==> src/rtl/rename_stage_if.sv <==
// Bundle of the rename stage's upstream group, dispatch handshake and commit free ports.
// The master side drives instructions, dispatch readiness and frees; the slave side is the rename stage.
interface rename_stage_if #(
  parameter int NUM_AREGS = 32,
  parameter int NUM_PREGS = 64
);
  localparam int AW = $clog2(NUM_AREGS);
  localparam int PW = $clog2(NUM_PREGS);

  logic [1:0]           i_valid;
  logic [1:0][AW-1:0]   i_rs1;
  logic [1:0][AW-1:0]   i_rs2;
  logic [1:0][AW-1:0]   i_rd;
  logic [1:0]           i_rd_we;
  logic                 o_ready;
  logic [1:0]           o_valid;
  logic                 i_ready;
  logic [1:0][PW-1:0]   o_prs1;
  logic [1:0][PW-1:0]   o_prs2;
  logic [1:0][PW-1:0]   o_prd;
  logic [1:0][PW-1:0]   o_old_prd;
  logic [1:0]           o_prd_we;
  logic [1:0]           i_free_en;
  logic [1:0][PW-1:0]   i_free_preg;
  logic [PW:0]          o_free_count;

  modport master (
    output i_valid, i_rs1, i_rs2, i_rd, i_rd_we, i_ready, i_free_en, i_free_preg,
    input  o_ready, o_valid, o_prs1, o_prs2, o_prd, o_old_prd, o_prd_we, o_free_count
  );

  modport slave (
    input  i_valid, i_rs1, i_rs2, i_rd, i_rd_we, i_ready, i_free_en, i_free_preg,
    output o_ready, o_valid, o_prs1, o_prs2, o_prd, o_old_prd, o_prd_we, o_free_count
  );
endinterface

==> src/rtl/rename_stage.sv <==
// Two-wide register rename: RAT lookup with intra-group bypass, free-list allocation,
// commit-side frees, and a one-deep output register toward dispatch.
module rename_stage #(
  parameter int NUM_AREGS = 32,
  parameter int NUM_PREGS = 64
) (
  input  logic          i_clk,
  input  logic          i_rst_n,
  rename_stage_if.slave bus
);
  localparam int AW = $clog2(NUM_AREGS);
  localparam int PW = $clog2(NUM_PREGS);

  logic [PW-1:0]      rat_q [NUM_AREGS];
  logic [PW-1:0]      fl_q  [NUM_PREGS];
  logic [PW-1:0]      head_q, head_d, tail_q, tail_d, tail1;
  logic [PW:0]        count_q, count_d;

  logic [1:0]         valid_q, valid_d, we_q, we_d;
  logic [1:0][PW-1:0] prs1_q, prs1_d, prs2_q, prs2_d, prd_q, prd_d, old_q, old_d;

  logic [1:0]         alloc;
  logic [1:0][PW-1:0] new_preg;
  logic [1:0]         grp_we;
  logic [1:0][PW-1:0] grp_prs1, grp_prs2, grp_prd, grp_old;
  logic               ready, accept;
  logic [1:0]         n_alloc;
  logic [1:0]         push, drop;
  logic [PW+1:0]      occ;

  function automatic logic [PW-1:0] wrap_add(input logic [PW-1:0] p, input int n);
    return PW'((int'(p) + n) % NUM_PREGS);
  endfunction

  for (genvar gi = 0; gi < 2; gi++) begin : g_alloc
    assign alloc[gi] = bus.i_valid[gi] & bus.i_rd_we[gi] & (bus.i_rd[gi] != '0);
  end

  // Slot 1 takes the head when slot 0 does not allocate.
  assign new_preg[0] = fl_q[head_q];
  assign new_preg[1] = alloc[0] ? fl_q[wrap_add(head_q, 1)] : fl_q[head_q];

  assign ready   = (~|valid_q | bus.i_ready) & (count_q >= (PW+1)'(2));
  assign accept  = ready & |bus.i_valid;
  assign n_alloc = accept ? ({1'b0, alloc[0]} + {1'b0, alloc[1]}) : 2'd0;

  always_comb begin
    grp_prs1 = '0;
    grp_prs2 = '0;
    grp_prd  = '0;
    grp_old  = '0;
    grp_we   = '0;
    for (int s = 0; s < 2; s++) begin
      if (bus.i_valid[s]) begin
        grp_prs1[s] = (bus.i_rs1[s] == '0) ? '0 : rat_q[bus.i_rs1[s]];
        grp_prs2[s] = (bus.i_rs2[s] == '0) ? '0 : rat_q[bus.i_rs2[s]];
        if (alloc[s]) begin
          grp_we[s]  = 1'b1;
          grp_prd[s] = new_preg[s];
          grp_old[s] = rat_q[bus.i_rd[s]];
        end
      end
    end
    // Slot 1 must observe slot 0's write as if the two renamed in sequence.
    if (alloc[0] && bus.i_valid[1]) begin
      if (bus.i_rs1[1] == bus.i_rd[0]) grp_prs1[1] = new_preg[0];
      if (bus.i_rs2[1] == bus.i_rd[0]) grp_prs2[1] = new_preg[0];
      if (alloc[1] && (bus.i_rd[1] == bus.i_rd[0])) grp_old[1] = new_preg[0];
    end
  end

  always_comb begin
    valid_d = valid_q;
    we_d    = we_q;
    prs1_d  = prs1_q;
    prs2_d  = prs2_q;
    prd_d   = prd_q;
    old_d   = old_q;
    if (accept) begin
      valid_d = bus.i_valid;
      we_d    = grp_we;
      prs1_d  = grp_prs1;
      prs2_d  = grp_prs2;
      prd_d   = grp_prd;
      old_d   = grp_old;
    end else if (bus.i_ready || (valid_q == 2'b00)) begin
      valid_d = '0;
      we_d    = '0;
      prs1_d  = '0;
      prs2_d  = '0;
      prd_d   = '0;
      old_d   = '0;
    end
  end

  // Pops are counted before pushes so a same-cycle free never sees a stale full list.
  always_comb begin
    push = '0;
    drop = '0;
    occ  = (PW+2)'(count_q) - (PW+2)'(n_alloc);
    for (int p = 0; p < 2; p++) begin
      if (bus.i_free_en[p] && (bus.i_free_preg[p] != '0)) begin
        if (occ < (PW+2)'(NUM_PREGS)) begin
          push[p] = 1'b1;
          occ     = occ + (PW+2)'(1);
        end else begin
          drop[p] = 1'b1;
        end
      end
    end
    count_d = occ[PW:0];
    head_d  = wrap_add(head_q, int'(n_alloc));
    tail1   = push[0] ? wrap_add(tail_q, 1) : tail_q;
    tail_d  = wrap_add(tail_q, int'(push[0]) + int'(push[1]));
  end

  always_ff @(posedge i_clk or negedge i_rst_n) begin
    if (!i_rst_n) begin
      for (int a = 0; a < NUM_AREGS; a++) rat_q[a] <= PW'(a);
      for (int i = 0; i < NUM_PREGS; i++)
        fl_q[i] <= (i < NUM_PREGS - NUM_AREGS) ? PW'(i + NUM_AREGS) : '0;
      head_q  <= '0;
      tail_q  <= PW'(NUM_PREGS - NUM_AREGS);
      count_q <= (PW+1)'(NUM_PREGS - NUM_AREGS);
      valid_q <= '0;
      we_q    <= '0;
      prs1_q  <= '0;
      prs2_q  <= '0;
      prd_q   <= '0;
      old_q   <= '0;
    end else begin
      if (accept && alloc[0]) rat_q[bus.i_rd[0]] <= new_preg[0];
      if (accept && alloc[1]) rat_q[bus.i_rd[1]] <= new_preg[1];
      if (push[0]) fl_q[tail_q] <= bus.i_free_preg[0];
      if (push[1]) fl_q[tail1]  <= bus.i_free_preg[1];
      head_q  <= head_d;
      tail_q  <= tail_d;
      count_q <= count_d;
      valid_q <= valid_d;
      we_q    <= we_d;
      prs1_q  <= prs1_d;
      prs2_q  <= prs2_d;
      prd_q   <= prd_d;
      old_q   <= old_d;
    end
  end

  a_no_free_overflow: assert property (@(posedge i_clk) disable iff (!i_rst_n) drop == 2'b00);

  assign bus.o_ready      = ready;
  assign bus.o_valid      = valid_q;
  assign bus.o_prd_we     = we_q;
  assign bus.o_prs1       = prs1_q;
  assign bus.o_prs2       = prs2_q;
  assign bus.o_prd        = prd_q;
  assign bus.o_old_prd    = old_q;
  assign bus.o_free_count = count_q;
endmodule

==> src/flat_wrapper.sv <==
// flat-port wrapper written by rule: the top's interface ports become plain ports
module rename_stage_flat 
#(
  parameter int NUM_AREGS = 32,
  parameter int NUM_PREGS = 64
)
  (i_clk, i_rst_n, bus_i_valid, bus_i_rs1, bus_i_rs2, bus_i_rd, bus_i_rd_we, bus_i_ready, bus_i_free_en, bus_i_free_preg, bus_o_ready, bus_o_valid, bus_o_prs1, bus_o_prs2, bus_o_prd, bus_o_old_prd, bus_o_prd_we, bus_o_free_count);
  rename_stage_if #(.NUM_AREGS(NUM_AREGS), .NUM_PREGS(NUM_PREGS)) bus_i ();
  input  logic i_clk;
  input  logic i_rst_n;
  input wire logic [$bits(bus_i.i_valid)-1:0] bus_i_valid;
  input wire logic [$bits(bus_i.i_rs1)-1:0] bus_i_rs1;
  input wire logic [$bits(bus_i.i_rs2)-1:0] bus_i_rs2;
  input wire logic [$bits(bus_i.i_rd)-1:0] bus_i_rd;
  input wire logic [$bits(bus_i.i_rd_we)-1:0] bus_i_rd_we;
  input wire logic [$bits(bus_i.i_ready)-1:0] bus_i_ready;
  input wire logic [$bits(bus_i.i_free_en)-1:0] bus_i_free_en;
  input wire logic [$bits(bus_i.i_free_preg)-1:0] bus_i_free_preg;
  output wire logic [$bits(bus_i.o_ready)-1:0] bus_o_ready;
  output wire logic [$bits(bus_i.o_valid)-1:0] bus_o_valid;
  output wire logic [$bits(bus_i.o_prs1)-1:0] bus_o_prs1;
  output wire logic [$bits(bus_i.o_prs2)-1:0] bus_o_prs2;
  output wire logic [$bits(bus_i.o_prd)-1:0] bus_o_prd;
  output wire logic [$bits(bus_i.o_old_prd)-1:0] bus_o_old_prd;
  output wire logic [$bits(bus_i.o_prd_we)-1:0] bus_o_prd_we;
  output wire logic [$bits(bus_i.o_free_count)-1:0] bus_o_free_count;
  assign bus_i.i_valid = bus_i_valid;
  assign bus_i.i_rs1 = bus_i_rs1;
  assign bus_i.i_rs2 = bus_i_rs2;
  assign bus_i.i_rd = bus_i_rd;
  assign bus_i.i_rd_we = bus_i_rd_we;
  assign bus_i.i_ready = bus_i_ready;
  assign bus_i.i_free_en = bus_i_free_en;
  assign bus_i.i_free_preg = bus_i_free_preg;
  assign bus_o_ready = bus_i.o_ready;
  assign bus_o_valid = bus_i.o_valid;
  assign bus_o_prs1 = bus_i.o_prs1;
  assign bus_o_prs2 = bus_i.o_prs2;
  assign bus_o_prd = bus_i.o_prd;
  assign bus_o_old_prd = bus_i.o_old_prd;
  assign bus_o_prd_we = bus_i.o_prd_we;
  assign bus_o_free_count = bus_i.o_free_count;
  rename_stage #(.NUM_AREGS(NUM_AREGS), .NUM_PREGS(NUM_PREGS)) u_core (.i_clk(i_clk), .i_rst_n(i_rst_n), .bus(bus_i));
endmodule
==> config.mk <==
export PLATFORM = asap7
export DESIGN_NAME = rename_stage_flat
export DESIGN_NICKNAME = d
export VERILOG_FILES = /design/src/rtl/rename_stage_if.sv /design/src/rtl/rename_stage.sv /design/src/flat_wrapper.sv
export SDC_FILE = /design/constraint.sdc
export NUM_CORES = 2
export LEC_CHECK = 0
export ABC_AREA = 0
export BUFFER_PORTS_ARGS = -buffer_cell BUFx2_ASAP7_75t_R
export CAP_MARGIN = 20
export CORE_ASPECT_RATIO = 0.8
export CORE_MARGIN = 1.2
export CORE_UTILIZATION = 42
export CORNER = TC
export DETAILED_ROUTE_END_ITERATION = 16
export GPL_TIMING_DRIVEN = 0
export PLACE_DENSITY = 0.6
export SLEW_MARGIN = 20
export SYNTH_ARGS = -nofsm -noshare
export SYNTH_HDL_FRONTEND = slang
export SYNTH_SLANG_ARGS = --single-unit
==> constraint.sdc <==
# times in ps, capacitances in fF
create_clock -name i_clk -period 930 [get_ports i_clk]
set_clock_uncertainty 5 [all_clocks]
set_input_delay 46.5 -clock i_clk [delete_from_list [all_inputs] [get_ports i_clk]]
set_output_delay 46.5 -clock i_clk [all_outputs]
set_load 1 [all_outputs]
==> impl_metrics.py <==
metrics = {
    "outcome": {
        "status": "complete, no violations",
    },
    "hold_path": {
        "hp-class": "primary input to asynchronous set/reset pin",
    },
    "floorplan": {
        "die_w_um": 50.9,
        "rows": 143,
        "fp.dieH_um": 41.2,
        "die_area_mm2": 0.00210,
        "start_util_pct": 42.3,
        "ios": 111,
        "core_area_mm2": 0.00187,
    },
    "drt": {
        "wl_um": 41600,
        "detail-route-antenna-nets": 0,
        "firstDrtPassIters": 6,
        "via_per_inst": 11.0,
        "vias": 83903,
        "drc": 0,
        "wire_per_inst_um": 5.46,
        "first_iter_violations": 4291,
    },
    "setup_path": {
        "r2r_start": "u_core.bus.o_free_count[2]",
        "cp.buffers_inverters": 8,
        "cp_max_fo": 10,
        "ff2ff_path_depth": 21,
        "endpoint_kind": "flop",
        "crit_end": "u_core.tail_q[5]",
        "cpMostUsedCell": "BUFx3",
        "critPathLaunch": "u_core.bus.o_free_count[2]",
        "startpoint_type": "flop",
        "cp_slowest_cell": "FAx1",
        "critPathMaxStageDelay_ps": 104,
        "path_depth": 21,
        "reg2reg_to": "u_core.tail_q[5]",
        "cp_top_family": "simple AND/OR/NAND/NOR gates",
        "worst_ep_arrival_time_ps": 962,
        "required_ps": 998,
        "critical_path_class": "flop to flop",
        "worstPathCellList": "BUFx3 > AND4x1 > AOI211x1 > AND2x2 > BUFx2 > NAND2x1 > FAx1 > INVx1 > OA21x2 > NAND2x1 > OR5x1 > AND3x1 > BUFx3 > BUFx3 > BUFx3 > INVx1 > FAx1 > INVx1 > OR4x1 > NOR2x1 > XNOR2x2",
        "ff2ff_setup_slack_ps": 36,
    },
    "sta": {
        "max_freq_mhz": 1120,
        "worst_slew_pin_slew_ps": 216,
        "final_max_slew_viol_count": 0,
        "final_hold_viol_count": 0,
        "final.period_utilization_pct": 96.2,
        "finalCriticalPeriod_ps": 894,
        "setup_violations": 0,
        "whs_ps": 11.5,
        "slew_headroom_pct": 32.5,
        "rsz0062_at_grt": "no",
    },
    "clock_network": {
        "clock_sinks": 641,
        "clk_pin_slew_ps": 17,
        "clock_latency_ps": 100,
        "cts_setup_buffers": 0,
        "clockBufferDepth": 3,
        "h-tree-depth": 2,
        "cts_tree": "built",
        "cts_root_buffer": "BUFx16f",
        "numCtsBuffers": 39,
    },
    "power": {
        "leakagePower_nw": 672,
        "power_density_mw_per_mm2": 6120,
        "ir_drop_mv": 3.21,
    },
    "synth": {
        "yosys_most_used_dff": "DFFASRHQNx1",
        "netlist-cell-type-count": 46,
        "syn_inst": 6429,
        "avgSynthCellArea_um2": 0.123,
        "ys_seq_area_share_pct": 30.7,
        "netlist_area_um2": 791,
        "async_flop_share_pct": 100,
        "synth_seq_cells": 641,
        "ys_warn_count": 1,
    },
    "grt": {
        "grt_pass1_vias": 63105,
        "grt_max_degree": 74,
        "gr-usage-all-layers_pct": 22.3,
        "grt_pass1_wl_um": 52900,
        "grt-ovfl-total": 0,
    },
    "run": {
        "cap_violations": 0,
    },
    "placed_design": {
        "gp_congestion": 0.877,
        "portBuffers": 94,
        "place_inst": 7531,
        "placed_area_um2": 841,
        "dp_hpwl_um": 32100,
    },
    "layout": {
        "stdcell_area_um2": 864,
        "layout-drive-gt1-share_pct": 32.3,
        "diodes": 0,
        "nets": 7283,
        "area_growth_syn_to_layout_pct": 9.15,
        "fin_cells": 7614,
    },
}
## where the power goes
group / internal, mW / switching (mW) / total, mW
combinational: 1.24 / 2.31 / 3.55
sequential: 0.835 / 0.121 / 0.957
clock: 0.456 / 0.331 / 0.787
total: 2.53 / 2.76 / 5.29
## cells by family (layout without fill, tap and decap cells)
| kind of cell | after synthesis | in the layout | share of synthesized area (%) |
|---|---|---|---|
| compound gates | 2531 | 2531 | 36.6 |
| xor+xnor | 39 | 39 | 0.790 |
| fa+ha+maj | 4 | 4 | 0.103 |
| buf+inv | 1317 | 1504 | 10.3 |
| flops | 641 | 641 | 30.7 |
| other cells | 1 | 641 | 0.00553 |
| simple gates | 1896 | 1896 | 21.5 |
## Yosys cell counts, types with 81 or more instances
cell type	count	area share [%]
OA21x2	273	3.5
AOI21x1	117	1.7
OA211x2	865	13
BUFx3	81	0.90
OR3x1	269	3.0
NAND2x1	844	9.3
AO221x1	269	5.0
INVx1	585	3.2
BUFx2	629	5.8
DFFASRHQNx1	641	31
AND3x1	218	2.4
AO32x1	204	3.0
AO21x1	575	6.4
NOR2x1	245	2.7
AND2x2	167	1.8
## layer usage
metal  GRT usage [%]  up-vias  wire [um]
M5              3.77      632       1420
M6              1.30       16        818
M3              33.9    13191      15100
M4              25.7     2205      12200
M1                 -    24245          -
M2              48.3    43614      12000
M7            0.0918        -         20
## flip-flops by register name (all words and copies together) (netlist names)
register	cells
u_core.bus.o_prs1	12
u_core.bus.o_valid	2
u_core.bus.o_free_count	7
u_core.bus.o_prd	12
u_core.rat_q	186
u_core.head_q	6
u_core.tail_q	6
u_core.bus.o_prd_we	2
u_core.bus.o_prs2	12
u_core.bus.o_old_prd	12
u_core.fl_q	384
## area by class of cell
| type | count | area, um^2 |
|---|---|---|
| timing repair buffer | 118 | 12.8 |
| tie | 641 | 28.0 |
| tap | 358 | 10.4 |
| multi-input combinational | 4470 | 467 |
| inverter | 587 | 25.7 |
| sequential | 641 | 243 |
| clock inverter | 15 | 2.52 |
| fill | 10041 | 1010 |
| clock buffer | 54 | 18.7 |
| buffer | 730 | 56.1 |
## cells in the final DEF (no fill, tap or decap), types with 8 or more instances in the layout
cell	netlist	routed
AND4x1	27	27
INVx3	1	8
AND3x1	218	218
AO32x1	204	204
XNOR2x2	33	33
AO22x1	48	48
BUFx2	629	739
OA211x2	865	865
NOR2x1	245	245
AOI211x1	42	42
BUFx24	0	44
AND2x2	167	167
NAND2x1	844	844
OR2x2	22	22
AO221x1	269	269
AOI22x1	46	46
INVx1	585	585
BUFx3	81	81
OAI22x1	18	18
OA33x2	16	16
BUFx6f	8	8
OR5x1	9	9
BUFx8	0	8
AO21x1	575	575
NOR3x1	12	12
NAND3x1	11	11
NAND2x2	18	18
DFFASRHQNx1	641	641
BUFx4f	8	8
AOI21x1	117	117
OAI21x1	32	32
TIEHIx1	1	641
OR3x1	269	269
OR4x1	48	48
OA21x2	273	273
## worst min-delay path, cell delays in order
cell	delay, ps
BUFx2	13
BUFx2	15
BUFx2	16
BUFx8	23
BUFx24	27
## through the flow
stage / total power [mW] / setup TNS, ps / setup WS [ps] / utilization (%)
global placement: 4.27 / -416070 / -1189 / 44.7
floorplan: 3.25 / 0 / 203 / -
global route: 5.22 / 0 / 12.0 / 46.1
CTS: 5.03 / 0 / 48.7 / 46.1
finish: 5.29 / 0 / 35.8 / 46.1
detailed placement: 4.26 / 0 / 55.1 / 44.9
## repair_timing
item,4_1_cts,5_1_grt
gates resized for setup,0,0
endpoints found under the hold margin,82,0
hold buffers,12,0
## how the worst min path moves through the flow
stage | cells after the start | startpoint | end
after floorplan | 0 | i_rst_n | u_core.bus.o_free_count[5]
after global placement | 1 | u_core.bus.o_old_prd[0] | u_core.bus.o_old_prd[0]
after detailed placement | 1 | u_core.bus.o_prd[8] | u_core.bus.o_prd[8]
after CTS | 5 | i_rst_n | u_core.fl_q[349]
after global routing | 5 | i_rst_n | u_core.fl_q[351]
final | 5 | i_rst_n | u_core.fl_q[351]
Power figures use the tool's default switching activity.
